## config.mk

```make
export PLATFORM = ihp-sg13g2
export DESIGN_NAME = mem_port_arbiter_flat
export DESIGN_NICKNAME = d
export VERILOG_FILES = /design/src/rtl/mem_port_arbiter_if.sv /design/src/rtl/mem_port_arbiter.sv /design/src/flat_wrapper.sv
export SDC_FILE = /design/constraint.sdc
export NUM_CORES = 1
export LEC_CHECK = 0
export BUFFER_PORTS_ARGS = -buffer_cell sg13g2_buf_2
export CAP_MARGIN = 20
export CORE_ASPECT_RATIO = 0.6
export CORE_MARGIN = 18
export CORE_UTILIZATION = 46
export CTS_CLUSTER_SIZE = 6
export DETAILED_ROUTE_END_ITERATION = 10
export PLACE_DENSITY_LB_ADDON = 0.25
export SYNTH_ARGS = -nofsm -noshare
export SYNTH_HDL_FRONTEND = slang
export SYNTH_SLANG_ARGS = --single-unit
```

## constraint.sdc

```tcl
create_clock -name clk -period 2.9 [get_ports clk]
set_clock_uncertainty 0.15 [all_clocks]
set_input_delay 0.58 -clock clk [delete_from_list [all_inputs] [get_ports clk]]
set_output_delay 0.58 -clock clk [all_outputs]
set_load 0.02 [all_outputs]
```

## src/rtl/mem_port_arbiter_if.sv

```systemverilog
`timescale 1ns/1ps
`default_nettype none
// ============================================================================
// mem_port_arbiter_if : requester, memory and status bundle of mem_port_arbiter
// Rev 1.0
// ============================================================================
interface mem_port_arbiter_if #(
  parameter int AW = 32,
  parameter int DW = 32
);
  logic          if_req;
  logic [AW-1:0] if_addr;
  logic [DW-1:0] if_rdata;
  logic          if_ready;
  logic          mm_req;
  logic          mm_we;
  logic [AW-1:0] mm_addr;
  logic [DW-1:0] mm_wdata;
  logic [DW-1:0] mm_rdata;
  logic          mm_ready;
  logic          mem_en;
  logic          mem_we;
  logic [AW-1:0] mem_addr;
  logic [DW-1:0] mem_wdata;
  logic [DW-1:0] mem_rdata;
  logic          pipe_stall;
  logic [31:0]   stat_if_wait;
  logic [31:0]   stat_mm_wait;
  logic [31:0]   stat_conflict;

  modport master (
    input  if_req, if_addr, mm_req, mm_we, mm_addr, mm_wdata, mem_rdata,
    output if_rdata, if_ready, mm_rdata, mm_ready,
           mem_en, mem_we, mem_addr, mem_wdata,
           pipe_stall, stat_if_wait, stat_mm_wait, stat_conflict
  );

  modport slave (
    output if_req, if_addr, mm_req, mm_we, mm_addr, mm_wdata, mem_rdata,
    input  if_rdata, if_ready, mm_rdata, mm_ready,
           mem_en, mem_we, mem_addr, mem_wdata,
           pipe_stall, stat_if_wait, stat_mm_wait, stat_conflict
  );
endinterface
`default_nettype wire

```

## src/rtl/mem_port_arbiter.sv

```systemverilog
`timescale 1ns/1ps
`default_nettype none
// ============================================================================
// mem_port_arbiter : IF/MM arbiter for one fixed-latency memory; optional
// wait/conflict counters under MEM_ARB_STATS_EN.   Rev 1.0
// ============================================================================
module mem_port_arbiter #(
  parameter int MEM_LAT = 2,
  parameter int AW      = 32,
  parameter int DW      = 32
) (
  input  wire logic          clk,
  input  wire logic          rst_n,
  mem_port_arbiter_if.master bus
);

  typedef enum logic [1:0] {
    IDLE = 2'd0,
    BUSY = 2'd1,
    RESP = 2'd2
  } state_t;

  typedef enum logic {
    OWN_IF = 1'b0,
    OWN_MM = 1'b1
  } owner_t;

  localparam logic [3:0] CNT_INIT = 4'(MEM_LAT - 1);

  state_t        state_q, state_d;
  owner_t        owner_q, owner_d;
  logic [3:0]    cnt_q, cnt_d;
  logic [AW-1:0] addr_q, addr_d;
  logic          we_q, we_d;
  logic [DW-1:0] wdata_q, wdata_d;
  logic [DW-1:0] if_rdata_q, if_rdata_d;
  logic [DW-1:0] mm_rdata_q, mm_rdata_d;

  logic if_ready, mm_ready;
  logic if_elig, mm_elig;
  logic arb_en;

  // The requester being readied this cycle is not eligible again until next cycle.
  always_comb begin
    if_ready = (state_q == RESP) && (owner_q == OWN_IF);
    mm_ready = (state_q == RESP) && (owner_q == OWN_MM);
    if_elig  = bus.if_req & ~if_ready;
    mm_elig  = bus.mm_req & ~mm_ready;
    arb_en   = (state_q == IDLE) || (state_q == RESP);
  end

  always_comb begin
    state_d    = state_q;
    owner_d    = owner_q;
    cnt_d      = cnt_q;
    addr_d     = addr_q;
    we_d       = we_q;
    wdata_d    = wdata_q;
    if_rdata_d = if_rdata_q;
    mm_rdata_d = mm_rdata_q;
    case (state_q)
      BUSY: begin
        if (cnt_q != 4'd0) begin
          cnt_d = cnt_q - 4'd1;
        end else begin
          if (!we_q) begin
            if (owner_q == OWN_MM) mm_rdata_d = bus.mem_rdata;
            else                   if_rdata_d = bus.mem_rdata;
          end
          state_d = RESP;
        end
      end
      default: begin
        // MM holds the older instruction, so it wins ties.
        state_d = IDLE;
        if (mm_elig) begin
          owner_d = OWN_MM;
          addr_d  = bus.mm_addr;
          we_d    = bus.mm_we;
          wdata_d = bus.mm_wdata;
          cnt_d   = CNT_INIT;
          state_d = BUSY;
        end else if (if_elig) begin
          owner_d = OWN_IF;
          addr_d  = bus.if_addr;
          we_d    = 1'b0;
          cnt_d   = CNT_INIT;
          state_d = BUSY;
        end
      end
    endcase
  end

  always_ff @(posedge clk) begin
    if (!rst_n) begin
      state_q    <= IDLE;
      owner_q    <= OWN_IF;
      cnt_q      <= 4'd0;
      addr_q     <= '0;
      we_q       <= 1'b0;
      wdata_q    <= '0;
      if_rdata_q <= '0;
      mm_rdata_q <= '0;
    end else begin
      state_q    <= state_d;
      owner_q    <= owner_d;
      cnt_q      <= cnt_d;
      addr_q     <= addr_d;
      we_q       <= we_d;
      wdata_q    <= wdata_d;
      if_rdata_q <= if_rdata_d;
      mm_rdata_q <= mm_rdata_d;
    end
  end

  assign bus.if_ready   = if_ready;
  assign bus.mm_ready   = mm_ready;
  assign bus.if_rdata   = if_rdata_q;
  assign bus.mm_rdata   = mm_rdata_q;
  assign bus.mem_en     = (state_q == BUSY);
  assign bus.mem_we     = (state_q == BUSY) & we_q;
  assign bus.mem_addr   = addr_q;
  assign bus.mem_wdata  = wdata_q;
  assign bus.pipe_stall = if_elig | mm_elig;

`ifdef MEM_ARB_STATS_EN
  logic [31:0] stat_if_wait_q, stat_if_wait_d;
  logic [31:0] stat_mm_wait_q, stat_mm_wait_d;
  logic [31:0] stat_conflict_q, stat_conflict_d;

  always_comb begin
    stat_if_wait_d  = stat_if_wait_q + 32'(if_elig);
    stat_mm_wait_d  = stat_mm_wait_q + 32'(mm_elig);
    stat_conflict_d = stat_conflict_q + 32'(arb_en & if_elig & mm_elig);
  end

  always_ff @(posedge clk) begin
    if (!rst_n) begin
      stat_if_wait_q  <= 32'd0;
      stat_mm_wait_q  <= 32'd0;
      stat_conflict_q <= 32'd0;
    end else begin
      stat_if_wait_q  <= stat_if_wait_d;
      stat_mm_wait_q  <= stat_mm_wait_d;
      stat_conflict_q <= stat_conflict_d;
    end
  end

  assign bus.stat_if_wait  = stat_if_wait_q;
  assign bus.stat_mm_wait  = stat_mm_wait_q;
  assign bus.stat_conflict = stat_conflict_q;
`else
  logic unused_arb_en;
  assign unused_arb_en     = arb_en;
  assign bus.stat_if_wait  = 32'd0;
  assign bus.stat_mm_wait  = 32'd0;
  assign bus.stat_conflict = 32'd0;
`endif

endmodule
`default_nettype wire

```

## src/flat_wrapper.sv

```systemverilog
// flat-port wrapper written by rule: the top's interface ports become plain ports
module mem_port_arbiter_flat 
#(
  parameter int MEM_LAT = 2,
  parameter int AW      = 32,
  parameter int DW      = 32
)
  (clk, rst_n, bus_if_req, bus_if_addr, bus_mm_req, bus_mm_we, bus_mm_addr, bus_mm_wdata, bus_mem_rdata, bus_if_rdata, bus_if_ready, bus_mm_rdata, bus_mm_ready, bus_mem_en, bus_mem_we, bus_mem_addr, bus_mem_wdata, bus_pipe_stall, bus_stat_if_wait, bus_stat_mm_wait, bus_stat_conflict);
  mem_port_arbiter_if #(.AW(AW), .DW(DW)) bus_i ();
  input  wire logic clk;
  input  wire logic rst_n;
  input wire logic [$bits(bus_i.if_req)-1:0] bus_if_req;
  input wire logic [$bits(bus_i.if_addr)-1:0] bus_if_addr;
  input wire logic [$bits(bus_i.mm_req)-1:0] bus_mm_req;
  input wire logic [$bits(bus_i.mm_we)-1:0] bus_mm_we;
  input wire logic [$bits(bus_i.mm_addr)-1:0] bus_mm_addr;
  input wire logic [$bits(bus_i.mm_wdata)-1:0] bus_mm_wdata;
  input wire logic [$bits(bus_i.mem_rdata)-1:0] bus_mem_rdata;
  output wire logic [$bits(bus_i.if_rdata)-1:0] bus_if_rdata;
  output wire logic [$bits(bus_i.if_ready)-1:0] bus_if_ready;
  output wire logic [$bits(bus_i.mm_rdata)-1:0] bus_mm_rdata;
  output wire logic [$bits(bus_i.mm_ready)-1:0] bus_mm_ready;
  output wire logic [$bits(bus_i.mem_en)-1:0] bus_mem_en;
  output wire logic [$bits(bus_i.mem_we)-1:0] bus_mem_we;
  output wire logic [$bits(bus_i.mem_addr)-1:0] bus_mem_addr;
  output wire logic [$bits(bus_i.mem_wdata)-1:0] bus_mem_wdata;
  output wire logic [$bits(bus_i.pipe_stall)-1:0] bus_pipe_stall;
  output wire logic [$bits(bus_i.stat_if_wait)-1:0] bus_stat_if_wait;
  output wire logic [$bits(bus_i.stat_mm_wait)-1:0] bus_stat_mm_wait;
  output wire logic [$bits(bus_i.stat_conflict)-1:0] bus_stat_conflict;
  assign bus_i.if_req = bus_if_req;
  assign bus_i.if_addr = bus_if_addr;
  assign bus_i.mm_req = bus_mm_req;
  assign bus_i.mm_we = bus_mm_we;
  assign bus_i.mm_addr = bus_mm_addr;
  assign bus_i.mm_wdata = bus_mm_wdata;
  assign bus_i.mem_rdata = bus_mem_rdata;
  assign bus_if_rdata = bus_i.if_rdata;
  assign bus_if_ready = bus_i.if_ready;
  assign bus_mm_rdata = bus_i.mm_rdata;
  assign bus_mm_ready = bus_i.mm_ready;
  assign bus_mem_en = bus_i.mem_en;
  assign bus_mem_we = bus_i.mem_we;
  assign bus_mem_addr = bus_i.mem_addr;
  assign bus_mem_wdata = bus_i.mem_wdata;
  assign bus_pipe_stall = bus_i.pipe_stall;
  assign bus_stat_if_wait = bus_i.stat_if_wait;
  assign bus_stat_mm_wait = bus_i.stat_mm_wait;
  assign bus_stat_conflict = bus_i.stat_conflict;
  mem_port_arbiter #(.MEM_LAT(MEM_LAT), .AW(AW), .DW(DW)) u_core (.clk(clk), .rst_n(rst_n), .bus(bus_i));
endmodule
```

==> impl_metrics.env <==
export IMPL_grt_busiest_layer="Metal2"
export IMPL_gp_congestion=0.588
export IMPL_hold_class="register to register"
export IMPL_crit_type="register to register"
export IMPL_post_cts_setup_buffers=0
export IMPL_grt_usage_pct=9.76
export IMPL_syn_inst=692
export IMPL_cp_num_buf_inv=4
export IMPL_dr_pass1_iters=4
export IMPL_drv_slew=0
export IMPL_wire_per_inst_microns=26.6
export IMPL_cts_htree_levels=5
export IMPL_row_count=33
export IMPL_cp_arrival_ns=2.04
export IMPL_setup_viol=0
export IMPL_critPathMaxFanout=8
export IMPL_ys_seq_elements=136
export IMPL_report_final_hold_viol_count=0
export IMPL_worst_slew_pin_slew_ns=0.640
export IMPL_drtIter0Drc=253
export IMPL_via_per_inst=4.87
export IMPL_core_sq_mm=0.0265
export IMPL_ys_warn_count=1
export IMPL_cts_root_buffer="buf_8"
export IMPL_slew_headroom_pct=74.5
export IMPL_area_growth_pct=38.7
export IMPL_grt_util_metal4_pct=0.0658
export IMPL_chipWidth_microns=249
export IMPL_p_leak_nw=680
export IMPL_yosys_area_top_type="dfrbpq_1"
export IMPL_max_freq_mhz=515
export IMPL_critPathRequiredTime_ns=3.00
export IMPL_vias=5636
export IMPL_endpoint_kind="register"
export IMPL_p_per_area_mw_per_mm2=345
export IMPL_synth_top_area_share_pct=53.2
export IMPL_period_minus_slack_ns=1.94
export IMPL_ctsHoldBuffers=0
export IMPL_overflow=0
export IMPL_crit_chain="nand2b_1 > inv_4 > buf_1 > nand3_1 > buf_4 > buf_1 > mux2_1 > and2_1"
export IMPL_grt_pass1_wl_microns=45400
export IMPL_cpMostUsedCell="buf_1"
export IMPL_io_pins=362
export IMPL_finish_instance_area_sq_mm=0.0174
export IMPL_die_y_microns=164
export IMPL_antenna_found_initial=0
export IMPL_max_cap_violations=0
export IMPL_grt_setup_unrepaired="no"
export IMPL_grt_use_metal2_pct=23.5
export IMPL_violations="max-fanout violations"
export IMPL_wirelength_microns=30800
export IMPL_cp_slowest_cell="nand3_1"
export IMPL_grt_max_degree=17
export IMPL_cp_start_kind="register"
export IMPL_antenna_cells=0
export IMPL_dieArea_sq_mm=0.0408
export IMPL_setup_tns_ns=0
export IMPL_status="finished with violations"
export IMPL_taps=0
export IMPL_cts_resized=0
export IMPL_synth_area_top_cells="dfrbpq_1 53%, mux2_1 14%, buf_1 7.1%, and2_1 7.0%, a21oi_1 5.1%"
export IMPL_timing_rr_start="u_core.state_q[1]"
export IMPL_initial_core_util_pct=47.2
export IMPL_cts_buffers=49
export IMPL_final_antenna_net_count=0
export IMPL_grt_pass1_vias=6234
export IMPL_peakVddDrop_v=0.00337
export IMPL_nets=1285
export IMPL_io_buffers=265
export IMPL_clk_latency_ns=0.36
export IMPL_path_clk_slew_ns=0.02
export IMPL_ys_types=28
export IMPL_dpl_hpwl_microns=25400
export IMPL_fin_crit_sh_pct=66.9
export IMPL_drc_errors=0
export IMPL_layout_drive_gt1_share_pct=27.9
export IMPL_ys_seq_area_share_pct=53.2
export IMPL_cts_tree="done"
export IMPL_syn_avg_cell_area_sq_um=18.1
export IMPL_cp_startpoint="u_core.state_q[1]"
export IMPL_worstHoldStart="u_core.cnt_q[3]"
export IMPL_max_stage_delay_ns=0.41
export IMPL_place_area_sq_mm=0.0158
export IMPL_synth_area_sq_mm=0.0125
export IMPL_cts_sinks=136
export IMPL_use_metal3_pct=16.3
export IMPL_critical_path_top_delay_family="simple AND/OR/NAND/NOR gates"
export IMPL_drv_fanout=1
export IMPL_clockBufferDepth=3
-- worst register-to-register path: stages, from the launching register on --
cell	delay, ns
dfrbpq_1	0.19
nand2b_1	0.20
inv_4	0.07
buf_1	0.13
nand3_1	0.41
buf_4	0.22
buf_1	0.20
mux2_1	0.18
and2_1	0.09
-- cell usage after synthesis (all sizes together) --
cell and number:
nand3 3, buf 150, tiehi 1, nor2 9, nand3b 1, nor4 2, and3 2, nor2b 1
a221oi 32, and2 97, a21oi 70, a21o 1, nand2 5, nand4 2, o21ai 39, nand2b 3
dfrbpq 136, inv 38, mux2 97, or2 2, tielo 1
-- final timing paths --
check                                 end  slack [ns]  cells after the start
setup reg to reg  u_core.bus.if_rdata[21]        0.96                      8
setup / recovery  u_core.bus.if_rdata[21]        0.96                      8
hold reg to reg           u_core.cnt_q[3]        0.16                      2
hold / removal            u_core.cnt_q[3]        0.16                      2
-- report_power, final --
| part | total, mW | internal (mW) | switching, mW |
|---|---|---|---|
| combinational | 0.829 | 0.365 | 0.464 |
| sequential | 2.84 | 2.77 | 0.0728 |
| clock | 2.33 | 1.64 | 0.689 |
| total | 6.00 | 4.77 | 1.23 |
-- cell families after synthesis --
| group | synth area share [%] |
|---|---|
| AO/OA/AOI/OAI | 11.7 |
| buffers and inverters | 11.6 |
| flip-flops | 53.2 |
| multiplexers | 14.0 |
| other | 0.116 |
| AND/OR/NAND/NOR | 9.31 |
-- routing by layer --
metal   routed length, microns  part of all wire, %
Metal5                       0                    0
Metal4                     525                  1.7
Metal2                   16400                   53
Metal3                   13800                   45
-- placed cells by master, fill, tap and decap left out, types with 33 or more instances in the layout --
master,n
buf_1,60
inv_1,45
buf_2,268
tiehi,136
and2_1,97
mux2_1,97
tielo,96
o21ai_1,39
a21oi_1,70
dfrbpq_1,136
buf_8,33
-- area by class of cell --
type	count	area, sq um
tie cells	232	1680
repair buffers	329	2880
flip-flops and latches	136	6660
clock inverters	8	43.5
inverters	38	212
fillers	1363	9140
multi-input cells	366	4390
clock buffers	49	1500
-- state kept, by name, indices dropped and copies added (netlist names) --
name	cells
u_core.bus.if_rdata	32
u_core.bus.mem_addr	32
u_core.bus.mem_wdata	32
u_core.bus.mm_rdata	32
u_core.cnt_q	4
u_core.state_q	2
u_core.owner_q	1
u_core.we_q	1
-- metrics by stage --
stage	setup slack, ns	power, mW	hold WS, ns	util [%]	cells
after floorplan	0.951	3.42	0.130	-	922
after global placement	0.842	3.67	0.150	59.7	1101
after detailed placement	0.785	3.68	0.155	59.7	1101
after CTS	0.925	6.02	0.162	65.5	1158
after global routing	0.779	6.21	0.178	65.5	1158
final	0.960	6.00	0.162	65.5	1158
(Power assumes the default switching activity.)
